[config.mk]
export PLATFORM = ihp-sg13g2
export DESIGN_NAME = hazard_ctrl_flat
export DESIGN_NICKNAME = d
export VERILOG_FILES = /design/src/rtl/hazard_pkg.sv /design/src/rtl/hazard_ctrl_if.sv /design/src/rtl/hazard_ctrl_sat_counter.sv /design/src/rtl/hazard_ctrl.sv /design/src/flat_wrapper.sv
export SDC_FILE = /design/constraint.sdc
export NUM_CORES = 1
export LEC_CHECK = 0
export ABC_AREA = 0
export BUFFER_PORTS_ARGS = -buffer_cell sg13g2_buf_2
export CAP_MARGIN = 25
export CORE_AREA = 20 20 108 111
export DETAILED_ROUTE_END_ITERATION = 12
export DIE_AREA = 0 0 128 131
export HOLD_SLACK_MARGIN = 0.1
export PLACE_DENSITY = 0.95
export SYNTH_ARGS = -nofsm -noshare
export SYNTH_HDL_FRONTEND = slang
export SYNTH_SLANG_ARGS = --single-unit
[constraint.sdc]
create_clock -name clk -period 2.5 [get_ports clk]
set_input_delay 0.375 -clock clk [delete_from_list [all_inputs] [get_ports clk]]
set_output_delay 0.375 -clock clk [all_outputs]
set_load 0.005 [all_outputs]
[src/rtl/hazard_pkg.sv]
// Shared definitions for the pipeline hazard controller: FSM state encoding,
// default counter width / multiply-divide timeout and the operand-match helper.
package hazard_pkg;

   localparam int CNT_W_DEF  = 16;
   localparam int MD_MAX_DEF = 64;

   typedef enum logic {
      RUN     = 1'b0,
      MD_WAIT = 1'b1
   } md_state_t;

   // True when an ID source operand is actually read and names the EX destination.
   function automatic logic src_hit(input logic       uses,
                                    input logic [4:0] src,
                                    input logic [4:0] dst);
      return uses && (src == dst);
   endfunction

endpackage

[src/rtl/hazard_ctrl_if.sv]
// Hazard bus between the pipeline datapath (master) and the hazard controller
// (slave): hazard sources flow in, write enables and bubble requests flow out.
interface hazard_ctrl_if;
   logic [4:0] id_rs_addr;
   logic [4:0] id_rt_addr;
   logic       id_uses_rs;
   logic       id_uses_rt;
   logic       id_jump;
   logic       ex_MemRead;
   logic [4:0] ex_write_addr;
   logic       ex_branch_taken;
   logic       ex_muldiv_start;
   logic       muldiv_done;
   logic       pc_wr_en;
   logic       if_id_wr_en;
   logic       id_ex_wr_en;
   logic       if_id_flush;
   logic       id_ex_flush;

   modport master (
      output id_rs_addr, id_rt_addr, id_uses_rs, id_uses_rt, id_jump,
             ex_MemRead, ex_write_addr, ex_branch_taken, ex_muldiv_start,
             muldiv_done,
      input  pc_wr_en, if_id_wr_en, id_ex_wr_en, if_id_flush, id_ex_flush
   );

   modport slave (
      input  id_rs_addr, id_rt_addr, id_uses_rs, id_uses_rt, id_jump,
             ex_MemRead, ex_write_addr, ex_branch_taken, ex_muldiv_start,
             muldiv_done,
      output pc_wr_en, if_id_wr_en, id_ex_wr_en, if_id_flush, id_ex_flush
   );
endinterface

[src/rtl/hazard_ctrl_sat_counter.sv]
// Saturating up-counter used for the stall and flush performance counters.
// Holds at all-ones instead of wrapping; synchronous active-low reset.
module sat_counter #(
   parameter int W = 16
) (
   input  logic         clk,
   input  logic         reset,
   input  logic         inc,
   output logic [W-1:0] count
);

   // Count one per cycle with inc set, stopping at the top value.
   always_ff @(posedge clk) begin
      if (!reset) begin
         count <= '0;
      end else if (inc && (count != {W{1'b1}})) begin
         count <= count + 1'b1;
      end
   end

endmodule

[src/rtl/hazard_ctrl.sv]
// Pipeline hazard controller. Produces same-cycle (Mealy) write-enable and
// bubble controls from the current hazard inputs plus a small FSM that tracks
// an outstanding multiply/divide. Priority: MD stall, branch flush, load-use
// stall, jump flush. A watchdog bounds the MD wait and raises a sticky error.
module hazard_ctrl
   import hazard_pkg::*;
#(
   parameter int CNT_W  = CNT_W_DEF,
   parameter int MD_MAX = MD_MAX_DEF
) (
   input  logic             clk,
   input  logic             reset,
   hazard_ctrl_if.slave     hz,
   output logic [CNT_W-1:0] stall_cnt,
   output logic [CNT_W-1:0] flush_cnt,
   output logic             md_error
);

   // md_cnt only has to reach MD_MAX-1, so clog2(MD_MAX) bits are enough.
   localparam int MD_CNT_W = (MD_MAX > 1) ? $clog2(MD_MAX) : 1;
   localparam logic [MD_CNT_W-1:0] MD_LAST = MD_CNT_W'(MD_MAX - 1);

   md_state_t           state;
   logic [MD_CNT_W-1:0] md_cnt;

   logic md_timeout;
   logic md_stall;
   logic load_use;

   logic pc_wr_en;
   logic if_id_wr_en;
   logic id_ex_wr_en;
   logic if_id_flush;
   logic id_ex_flush;

   // Hazard detection: MD wait / watchdog expiry and the load-use match.
   always_comb begin
      md_timeout = (state == MD_WAIT) && !hz.muldiv_done && (md_cnt == MD_LAST);
      md_stall   = ((state == MD_WAIT) && !hz.muldiv_done && !md_timeout) ||
                   ((state == RUN) && hz.ex_muldiv_start && !hz.muldiv_done);
      load_use   = hz.ex_MemRead && (hz.ex_write_addr != 5'd0) &&
                   (src_hit(hz.id_uses_rs, hz.id_rs_addr, hz.ex_write_addr) ||
                    src_hit(hz.id_uses_rt, hz.id_rt_addr, hz.ex_write_addr));
   end

   // Prioritised control outputs; reset forces the free-running defaults.
   always_comb begin
      pc_wr_en    = 1'b1;
      if_id_wr_en = 1'b1;
      id_ex_wr_en = 1'b1;
      if_id_flush = 1'b0;
      id_ex_flush = 1'b0;
      if (reset) begin
         if (md_stall) begin
            pc_wr_en    = 1'b0;
            if_id_wr_en = 1'b0;
            id_ex_wr_en = 1'b0;
         end else if (hz.ex_branch_taken) begin
            if_id_flush = 1'b1;
            id_ex_flush = 1'b1;
         end else if (load_use) begin
            // Hold PC and IF/ID, push a bubble into EX; a coincident jump is
            // dropped here and seen again next cycle from the held IF/ID.
            pc_wr_en    = 1'b0;
            if_id_wr_en = 1'b0;
            id_ex_flush = 1'b1;
         end else if (hz.id_jump) begin
            if_id_flush = 1'b1;
         end
      end
   end

   assign hz.pc_wr_en    = pc_wr_en;
   assign hz.if_id_wr_en = if_id_wr_en;
   assign hz.id_ex_wr_en = id_ex_wr_en;
   assign hz.if_id_flush = if_id_flush;
   assign hz.id_ex_flush = id_ex_flush;

   // MD tracking FSM with wait-cycle watchdog and sticky timeout flag.
   always_ff @(posedge clk) begin
      if (!reset) begin
         state    <= RUN;
         md_cnt   <= '0;
         md_error <= 1'b0;
      end else begin
         case (state)
            RUN: begin
               if (hz.ex_muldiv_start && !hz.muldiv_done) begin
                  state  <= MD_WAIT;
                  md_cnt <= '0;
               end
            end
            MD_WAIT: begin
               if (hz.muldiv_done) begin
                  state  <= RUN;
                  md_cnt <= '0;
               end else if (md_timeout) begin
                  state    <= RUN;
                  md_cnt   <= '0;
                  md_error <= 1'b1;
               end else begin
                  md_cnt <= md_cnt + 1'b1;
               end
            end
            default: begin
               state  <= RUN;
               md_cnt <= '0;
            end
         endcase
      end
   end

   sat_counter #(.W(CNT_W)) u_stall_cnt (
      .clk   (clk),
      .reset (reset),
      .inc   (!pc_wr_en),
      .count (stall_cnt)
   );

   sat_counter #(.W(CNT_W)) u_flush_cnt (
      .clk   (clk),
      .reset (reset),
      .inc   (if_id_flush),
      .count (flush_cnt)
   );

endmodule

[src/flat_wrapper.sv]
// flat-port wrapper written by rule: the top's interface ports become plain ports
module hazard_ctrl_flat import hazard_pkg::*;
#(
   parameter int CNT_W  = CNT_W_DEF,
   parameter int MD_MAX = MD_MAX_DEF
)
  (clk, reset, stall_cnt, flush_cnt, md_error, hz_id_rs_addr, hz_id_rt_addr, hz_id_uses_rs, hz_id_uses_rt, hz_id_jump, hz_ex_MemRead, hz_ex_write_addr, hz_ex_branch_taken, hz_ex_muldiv_start, hz_muldiv_done, hz_pc_wr_en, hz_if_id_wr_en, hz_id_ex_wr_en, hz_if_id_flush, hz_id_ex_flush);
  hazard_ctrl_if hz_i ();
  input  logic clk;
  input  logic reset;
  output logic [CNT_W-1:0] stall_cnt;
  output logic [CNT_W-1:0] flush_cnt;
  output logic md_error;
  input wire logic [$bits(hz_i.id_rs_addr)-1:0] hz_id_rs_addr;
  input wire logic [$bits(hz_i.id_rt_addr)-1:0] hz_id_rt_addr;
  input wire logic [$bits(hz_i.id_uses_rs)-1:0] hz_id_uses_rs;
  input wire logic [$bits(hz_i.id_uses_rt)-1:0] hz_id_uses_rt;
  input wire logic [$bits(hz_i.id_jump)-1:0] hz_id_jump;
  input wire logic [$bits(hz_i.ex_MemRead)-1:0] hz_ex_MemRead;
  input wire logic [$bits(hz_i.ex_write_addr)-1:0] hz_ex_write_addr;
  input wire logic [$bits(hz_i.ex_branch_taken)-1:0] hz_ex_branch_taken;
  input wire logic [$bits(hz_i.ex_muldiv_start)-1:0] hz_ex_muldiv_start;
  input wire logic [$bits(hz_i.muldiv_done)-1:0] hz_muldiv_done;
  output wire logic [$bits(hz_i.pc_wr_en)-1:0] hz_pc_wr_en;
  output wire logic [$bits(hz_i.if_id_wr_en)-1:0] hz_if_id_wr_en;
  output wire logic [$bits(hz_i.id_ex_wr_en)-1:0] hz_id_ex_wr_en;
  output wire logic [$bits(hz_i.if_id_flush)-1:0] hz_if_id_flush;
  output wire logic [$bits(hz_i.id_ex_flush)-1:0] hz_id_ex_flush;
  assign hz_i.id_rs_addr = hz_id_rs_addr;
  assign hz_i.id_rt_addr = hz_id_rt_addr;
  assign hz_i.id_uses_rs = hz_id_uses_rs;
  assign hz_i.id_uses_rt = hz_id_uses_rt;
  assign hz_i.id_jump = hz_id_jump;
  assign hz_i.ex_MemRead = hz_ex_MemRead;
  assign hz_i.ex_write_addr = hz_ex_write_addr;
  assign hz_i.ex_branch_taken = hz_ex_branch_taken;
  assign hz_i.ex_muldiv_start = hz_ex_muldiv_start;
  assign hz_i.muldiv_done = hz_muldiv_done;
  assign hz_pc_wr_en = hz_i.pc_wr_en;
  assign hz_if_id_wr_en = hz_i.if_id_wr_en;
  assign hz_id_ex_wr_en = hz_i.id_ex_wr_en;
  assign hz_if_id_flush = hz_i.if_id_flush;
  assign hz_id_ex_flush = hz_i.id_ex_flush;
  hazard_ctrl #(.CNT_W(CNT_W), .MD_MAX(MD_MAX)) u_core (.clk(clk), .reset(reset), .hz(hz_i), .stall_cnt(stall_cnt), .flush_cnt(flush_cnt), .md_error(md_error));
endmodule
==> results of run 1 <==
critical path: cells and delay by family:
family | cells | cell delay (ns)
xor gates and xnor gates | 1 | 0.11
and+or+nand+nor | 1 | 0.17
AOI/OAI and AO/OA | 2 | 0.50
buffers and inverters | 3 | 0.30
final cells by class:
| type | count | area [µm²] | share of cell area |
|---|---|---|---|
| flip-flops and latches | 40 | 1960 | 0.369 |
| repair buffers | 75 | 655 | 0.123 |
| multi-input cells | 206 | 2140 | 0.404 |
| tie cells | 40 | 290 | 0.0547 |
| clock buffers | 9 | 131 | 0.0246 |
| inverters | 24 | 131 | 0.0246 |
final timing paths:
path / startpoint / endpoint / slack (ns) / cells past startpoint
setup / recovery: hz_ex_write_addr[2] / hz_if_id_wr_en / 0.67 / 7
hold / removal: u_core.md_error / u_core.md_error / 0.29 / 2
setup reg to reg: u_core.u_flush_cnt.count[1] / u_core.u_flush_cnt.count[3] / 0.84 / 8
hold reg to reg: u_core.md_error / u_core.md_error / 0.29 / 2
routing by layer:
metal	global-route usage	vias to the layer above	routed length, µm
Metal1	-	1193	-
Metal2	0.193	997	4690
Metal3	0.108	59	3610
Metal4	0	0	309
Metal5	0	-	0
metrics by stage:
step / power (mW) / util / std cells / hold WS [ns] / cell area (µm²)
floorplan: 0.937 / - / 323 / 0.278 / 4690
global placement: 0.963 / 0.678 / 385 / 0.286 / 5180
detailed placement: 0.967 / 0.678 / 385 / 0.291 / 5180
CTS: 1.23 / 0.695 / 394 / 0.304 / 5310
global route: 1.27 / 0.695 / 394 / 0.325 / 5310
finish: 1.23 / 0.695 / 394 / 0.294 / 5310
flip-flops by register name, summed over array words and instances, names as in the netlist:
name and count:
u_core.md_cnt 6, u_core.md_error 1, u_core.state 1, u_core.u_flush_cnt.count 16, u_core.u_stall_cnt.count 16
logic make-up (layout without fill, tap and decap cells):
logic type	count (synthesis)	count (layout)
AO/OA/AOI/OAI	52	52
XOR/XNOR	12	12
buffers and inverters	37	108
flip-flops	40	40
multiplexers	15	15
other	1	40
AND/OR/NAND/NOR	127	127
placed cells by master (no fill, tap or decap), types with 4 or more instances in the layout:
master / netlist / routed
buf_1: 6 / 14
nand4_1: 9 / 9
dfrbpq_1: 40 / 40
nor4_1: 5 / 5
nor2_1: 31 / 31
nand3_1: 14 / 14
mux2_1: 15 / 15
or3_1: 7 / 7
tiehi: 1 / 40
o21ai_1: 18 / 18
xor2_1: 8 / 8
inv_1: 24 / 24
and4_1: 5 / 5
a21o_1: 7 / 7
nor3_1: 11 / 11
a21oi_1: 23 / 23
xnor2_1: 4 / 4
nand2_1: 16 / 16
buf_2: 1 / 61
and2_1: 17 / 17
buf_4: 3 / 9
power groups by stage:
stage	sequential (mW)	combinational [mW]	clock, mW
finish	0.876	0.0809	0.268
global route	0.876	0.0900	0.303
CTS	0.876	0.0797	0.277
detailed placement	0.887	0.0795	0
global placement	0.887	0.0764	0
floorplan	0.886	0.0509	0
==> run metrics, run 1 <==
slowest stage delay, CP 0.32 ns; TNS Setup 0 ns; Tmin final 1.83 ns; max-fanout violation count 0; post-CTS setup buffers 0; WP data arrival 1.46 ns; internal power 1.04 mW; post-synthesis compound-gate area fraction 0.116; cells along the critical path buf_2 > xor2_1 > nor4_1 > a22oi_1 > o21ai_1 > inv_1 > buf_2; final setup vio count 0; number of global-route vias before repair 2212; worst-skew pair later-pin latency about 0.23 ns; nets@finish 420; n_diodes 0; Syn Inst Count 284; CP required 2.12 ns; Clk pwr share 0.219; first-pass GRT wire length 13700 µm; vias 2249; Tcrit/Tclk final 0.733; cell mode on critical path buf_2; slew margin rel. 0.868; simple-gate share of the synthesized area 0.269; multiplexer area fraction after synthesis 0.0617; dpl ws 0.600 ns; Leak 171 nW; Layout Skew 0.00584 ns; Synth Register Bits 40; WL per Instance about 22 µm; Congestion Overflow GR 0; largest family of logic cells by synthesized area simple AND/OR/NAND/NOR gates; Post-CTS Resized 0; initial DRC count 111; initial antenna violation count 0; Starting Density 0.577; Critical-path top delay cell o21ai_1; Avg Synthesized Cell Area 15.5 µm²; CTS tree built; Synth top area share 0.444; Synth area leaders dfrbpq_1, mux2_1, nor2_1, a21oi_1, o21ai_1; Pwr Density 231 nW/µm²; number of max-cap violations 0; most frequent cell after synthesis dfrbpq_1; io pins 62; post-synthesis cell type count 31; DRC Markers 0; Switch Pwr 0.189 mW; CTS H-tree depth 3; Num CTS Buffers 9; antenna-violating nets left 0; WL final 8620 µm; Seq pwr share 0.715; Max Slew Vio Count 0; Vias/cell roughly 5.7; CP Capture Type output port; HPWL after detailed placement a little under 7000 µm; crit-path max FO 7; number of tapcells 0; Primary FF master, synth dfrbpq_1; synth cell count leaders dfrbpq_1, nor2_1, inv_1, a21oi_1, o21ai_1; worst hold path class reg2reg; Sw Ratio 0.154; mapped cell area 4410 µm²; core box area 7640 µm²; GP Congestion 0.593; Longest Clk Path Bufs 2; Max IR drop VDD 3.32 mV; largest net degree at the start of global routing 9; P&R area growth vs syn 20.5%; Peak Freq 546 MHz; sequential area share after synthesis 0.444; synth warn 1; Comb pwr share 0.066; number of fill cells in the layout 369; IO buf count between 60 and 70; total track usage 0.0730; Chip Height 131 µm; die area ~17000 µm²; Critical Path Start Type primary input; Least-Margin Pin Slew 0.331 ns; row cnt 23; share of post-route cells with drive strength above 1 0.183; xor/xnor share of the synthesized area 0.0395; final setup margin 0.667 ns; root buffer cell buf_4; area leader, netlist dfrbpq_1; status complete, no violations; Final Hold Viols 0; Reg clk slew, reported paths 0.04 ns; critical path type in2out; Pre-Repair DR Iteration Count 4; unrepaired setup endpoints after global routing no; clk sinks 40; hold_buf cts 0; die width 128 µm
(Power assumes the default switching activity.)
==> run 2, diff against run 1 <==
- CORE_AREA: 20 20 108 111 -> 20 20 85 151
- DIE_AREA: 0 0 128 131 -> 0 0 105 171
- PLACE_DENSITY: 0.95 -> 0.9
- clock period: 2.5 -> 1.9 ns (I/O delays scaled with it)
==> run metrics, run 2 (same netlist as run 1, synthesis figures left out) <==
DR WL Metal4 449 µm; final setup vio count 0; Max IR drop VDD 2.51 mV; die area 18000 µm²; row cnt 33; Util after Layout 0.665; clk sinks 40; IO buf count 61; dpl ws 0.253 ns; WP data arrival 1.39 ns; most common cell after layout, fill and taps aside buf_2; DRC Markers 0; critical path type reg2out; number of global-route vias before repair 2231; slew margin rel. 0.847; final std cells w/o fill about 400; Largest regs u_core.u_flush_cnt.count (16), u_core.u_stall_cnt.count (16), u_core.md_cnt (6); GP Congestion roughly 0.58; Critical Path Stages 7; first-pass GRT wire length about 14000 µm; placed cells 394; Pre-Repair DR Iteration Count 4; WL per Instance 22.7 µm; Metal2 Wirelength 5400 µm; P&R area growth vs syn 21.9%; Leak 192 nW; root buffer cell buf_4; WL final between 9000 and 10000 µm; number of max-cap violations 0; HPWL after detailed placement 7390 µm; Chip Height 171 µm; Tcrit/Tclk final 0.881; Vias/cell between 5 and 6; Clk pwr share 0.219; unrepaired setup endpoints after global routing no; CP required 1.62 ns; Buf+Inv Stages, Crit Path 3; hold_buf cts 0; total power 1.62 mW; Comb pwr share 0.069; internal power 1.37 mW; cells along the critical path and4_1 > a221oi_1 > nand2_2 > o21ai_1 > buf_1 > inv_1 > buf_2; CTS tree built; status complete, no violations; worst hold path class reg2reg; Switch Pwr 0.253 mW; r2r setup slk 0.34 ns; Layout Skew 0.00346 ns; max-fanout violation count 0; Post-CTS Resized 0; Max Slew Vio Count 0; post-CTS setup buffers 0; CTS H-tree depth 3; Critical-path top delay cell a221oi_1; initial DRC count 162; core box area 8080 µm²; area of placed instances 5250 µm²; worst hold path cell count 2; Reg2Reg Depth 7; number of tapcells 0; worst-skew pair later-pin latency 0.22 ns; Pwr Density 301 nW/µm²; Final Hold Viols 0; vias approximately 2.3k; total track usage 0.0754; nets@finish between 400 and 500; largest net degree at the start of global routing 9; Least-Margin Pin Slew 0.384 ns; CP Capture Type output port; io pins 62; Reg clk slew, reported paths 0.04 ns; Seq pwr share 0.712; Fin Hold WS 0.302 ns; Starting Density 0.545; crit-path max FO 8; Longest Clk Path Bufs 2; Metal3 WL post-DR 3290 µm; Sw Ratio 0.156; share of post-route cells with drive strength above 1 0.179; TNS Setup 0 ns; initial antenna violation count 0; die width 105 µm; commonest non-fill, non-tap cells in the layout buf_2, dfrbpq_1, tiehi, nor2_1, inv_1; final setup margin 0.226 ns; n_diodes 0; Num CTS Buffers 9; antenna-violating nets left 0; design area 5380 µm²; slowest stage delay, CP 0.24 ns; Congestion Overflow GR 0; Peak Freq about 600 MHz; crit-path leading delay family buffers and inverters; Tmin final 1.67 ns; Critical Path Start Type flop
-- run 2: cell type report --
| type | count | area (µm²) |
|---|---|---|
| Timing Repair Buffer | 84 | 720 |
| Clock buffer | 9 | 131 |
| Sequential cell | 40 | 1960 |
| Multi-Input combinational cell | 206 | 2140 |
| Tie cell | 40 | 290 |
| Fill cell | 418 | 2710 |
| Inverter | 24 | 131 |
-- run 2: tightest hold or removal path, delay by kind of cell (launching register included) --
family / cells / cell delay, ns
DFF: 1 / 0.19
AOI/OAI and AO/OA: 1 / 0.05
buffers and inverters: 1 / 0.03
-- run 2: path summary, 6_finish.rpt --
| check | from | end |
|---|---|---|
| setup / recovery | u_core.md_cnt[0] | hz_if_id_wr_en |
| hold / removal | u_core.md_error | u_core.md_error |
| setup reg to reg | u_core.u_stall_cnt.count[5] | u_core.u_stall_cnt.count[2] |
| hold reg to reg | u_core.md_error | u_core.md_error |
-- run 2: power groups by stage --
stage          Clock, mW  Sequential, mW  Combinational (mW)
6_report           0.355            1.15               0.111
5_1_grt            0.394            1.15               0.123
4_1_cts            0.367            1.15               0.109
3_5_place_dp           0            1.17               0.109
3_3_place_gp           0            1.17               0.104
2_1_floorplan          0            1.17              0.0669
-- run 2: metal layers --
layer / up-vias / global-route usage / part of all wire
Metal1: 1212 / - / -
Metal2: 1028 / 0.232 / 0.59
Metal3: 85 / 0.0889 / 0.36
Metal4: 0 / 0 / 0.049
Metal5: - / 0 / 0
==> run 3, diff against run 2 <==
- CORE_AREA: 20 20 85 151 -> 20 20 84 150
- CTS_BUF_LIST: default -> sg13g2_buf_4 sg13g2_buf_8
- DIE_AREA: 0 0 105 171 -> 0 0 104 170
- PLACE_DENSITY: 0.9 -> 0.91
==> run metrics, run 3 (same netlist as run 1, synthesis figures left out) <==
number of tapcells 0; crit-path max FO 8; IO buf count 61; TNS Setup 0 ns; post-CTS setup buffers 0; nets@finish 424; Starting Density 0.554; Tmin final 1.74 ns; final std cells w/o fill a little under 400; Reg clk slew, reported paths 0.04 ns; max-fanout violation count 0; WP data arrival around 1.5 ns; GP Congestion 0.595; Chip Height 170 µm; WL per Instance between 20 and 25 µm; Peak Freq approximately 580 MHz; Max Slew Vio Count 0; CTS tree built; Reg2Reg Launch Point u_core.u_stall_cnt.count[5]; Util after Layout 0.671; slew margin rel. 0.839; unrepaired setup endpoints after global routing no; number of max-cap violations 0; CTS H-tree depth 3; status complete, no violations; initial DRC count 126; largest net degree at the start of global routing 9; Leak around 180 nW; Pre-Repair DR Iteration Count 4; Metal4 Use GR 0.00139; commonest non-fill, non-tap cells in the layout buf_2, dfrbpq_1, tiehi, nor2_1, inv_1; Largest regs u_core.u_flush_cnt.count (16), u_core.u_stall_cnt.count (16), u_core.md_cnt (6); Least-Margin Pin Slew 0.404 ns; CP required 1.62 ns; HPWL after detailed placement between 7000 and 8000 µm; number of fill cells in the layout 423; worst hold path class in2reg; critical path type reg2out; Metal2 Usage GRT 0.212; r2r setup slk 0.34 ns; first-pass GRT wire length 13900 µm; die width 104 µm; Pwr Density just over 300 nW/µm²; clk sinks 40; total track usage 0.0728; worst-skew pair later-pin latency 0.23 ns; worst hold path cell count 3; Max IR drop VDD roughly 3.7 mV; most common cell after layout, fill and taps aside buf_2; gr busiest metal Metal2; die area 17700 µm²; root buffer cell buf_4; hold wc startpoint reset; Tcrit/Tclk final 0.914; antenna-violating nets left 0; share of post-route cells with drive strength above 1 0.181; Num CTS Buffers 9; Post-CTS Resized 0; hold_buf cts 0; WL final around 8800 µm; CP Capture Type output port; P&R area growth vs syn 21.1%; io pins between 60 and 70; Vias/cell 5.60; final setup vio count 0; core box area 7960 µm²; Metal3 usage 0.0939; placed cells between 300 and 400; DRC Markers 0; multi-input combinational cell area 2140 µm²; Final Hold Viols 0; Critical Path Start Type flop; Longest Clk Path Bufs 2; initial antenna violation count 0; Reg area 1960 µm²; Reg2Reg Depth 7; terminus of the critical flop-to-flop path u_core.u_stall_cnt.count[8]; vias 2229; Congestion Overflow GR 0; number of global-route vias before repair roughly 2.2k; n_diodes 0; WHS Endpoint u_core.state; row cnt 33; Layout Skew 0.00437 ns
==> run 3: cell type report <==
class                      count  area share
tie                           40      0.0544
timing repair buffer          79       0.128
clock buffer                   9      0.0245
inverter                      24      0.0245
sequential                    40       0.367
multi-input combinational    206       0.402
==> run 3: power by group <==
part / switching (mW) / internal (mW)
registers: 0.00652 / 1.15
logic: 0.0634 / 0.0439
clock network: 0.181 / 0.173
total: 0.251 / 1.36
==> run 3: how the worst max path moves through the flow <==
stage                         from                          end
4_1_cts           u_core.md_cnt[0]               hz_if_id_wr_en
2_1_floorplan  hz_ex_write_addr[2]                  hz_pc_wr_en
3_5_place_dp   hz_ex_write_addr[3]  u_core.u_stall_cnt.count[9]
6_report          u_core.md_cnt[0]               hz_if_id_wr_en
3_3_place_gp   hz_ex_write_addr[2]  u_core.u_flush_cnt.count[6]
5_1_grt           u_core.md_cnt[0]                  hz_pc_wr_en
==> run 3: per-stage QoR <==
| step | hold slack, ns | power, mW | setup slack (ns) | instance area, µm² |
|---|---|---|---|---|
| final | 0.243 | 1.62 | 0.163 | 5340 |
| after floorplan | 0.278 | 1.23 | 0.523 | 4690 |
| after global placement | 0.282 | 1.27 | 0.270 | 5210 |
| after detailed placement | 0.296 | 1.27 | 0.220 | 5210 |
| after global routing | 0.228 | 1.66 | 0.0231 | 5340 |
| after CTS | 0.226 | 1.63 | 0.143 | 5340 |
==> run 3: worst max-delay path, cell delays in order (launching register included) <==
cell and delay [ns]:
dfrbpq_1 0.23, and4_1 0.18, a221oi_1 0.24, nand2_2 0.12
o21ai_1 0.11, buf_1 0.19, inv_1 0.07, buf_2 0.09
==> run 3: routing by layer <==
metal / wire, µm / part of all wire
Metal2: 5370 / 0.61
Metal3: 3230 / 0.37
Metal4: 239 / 0.027
Metal5: 0 / 0
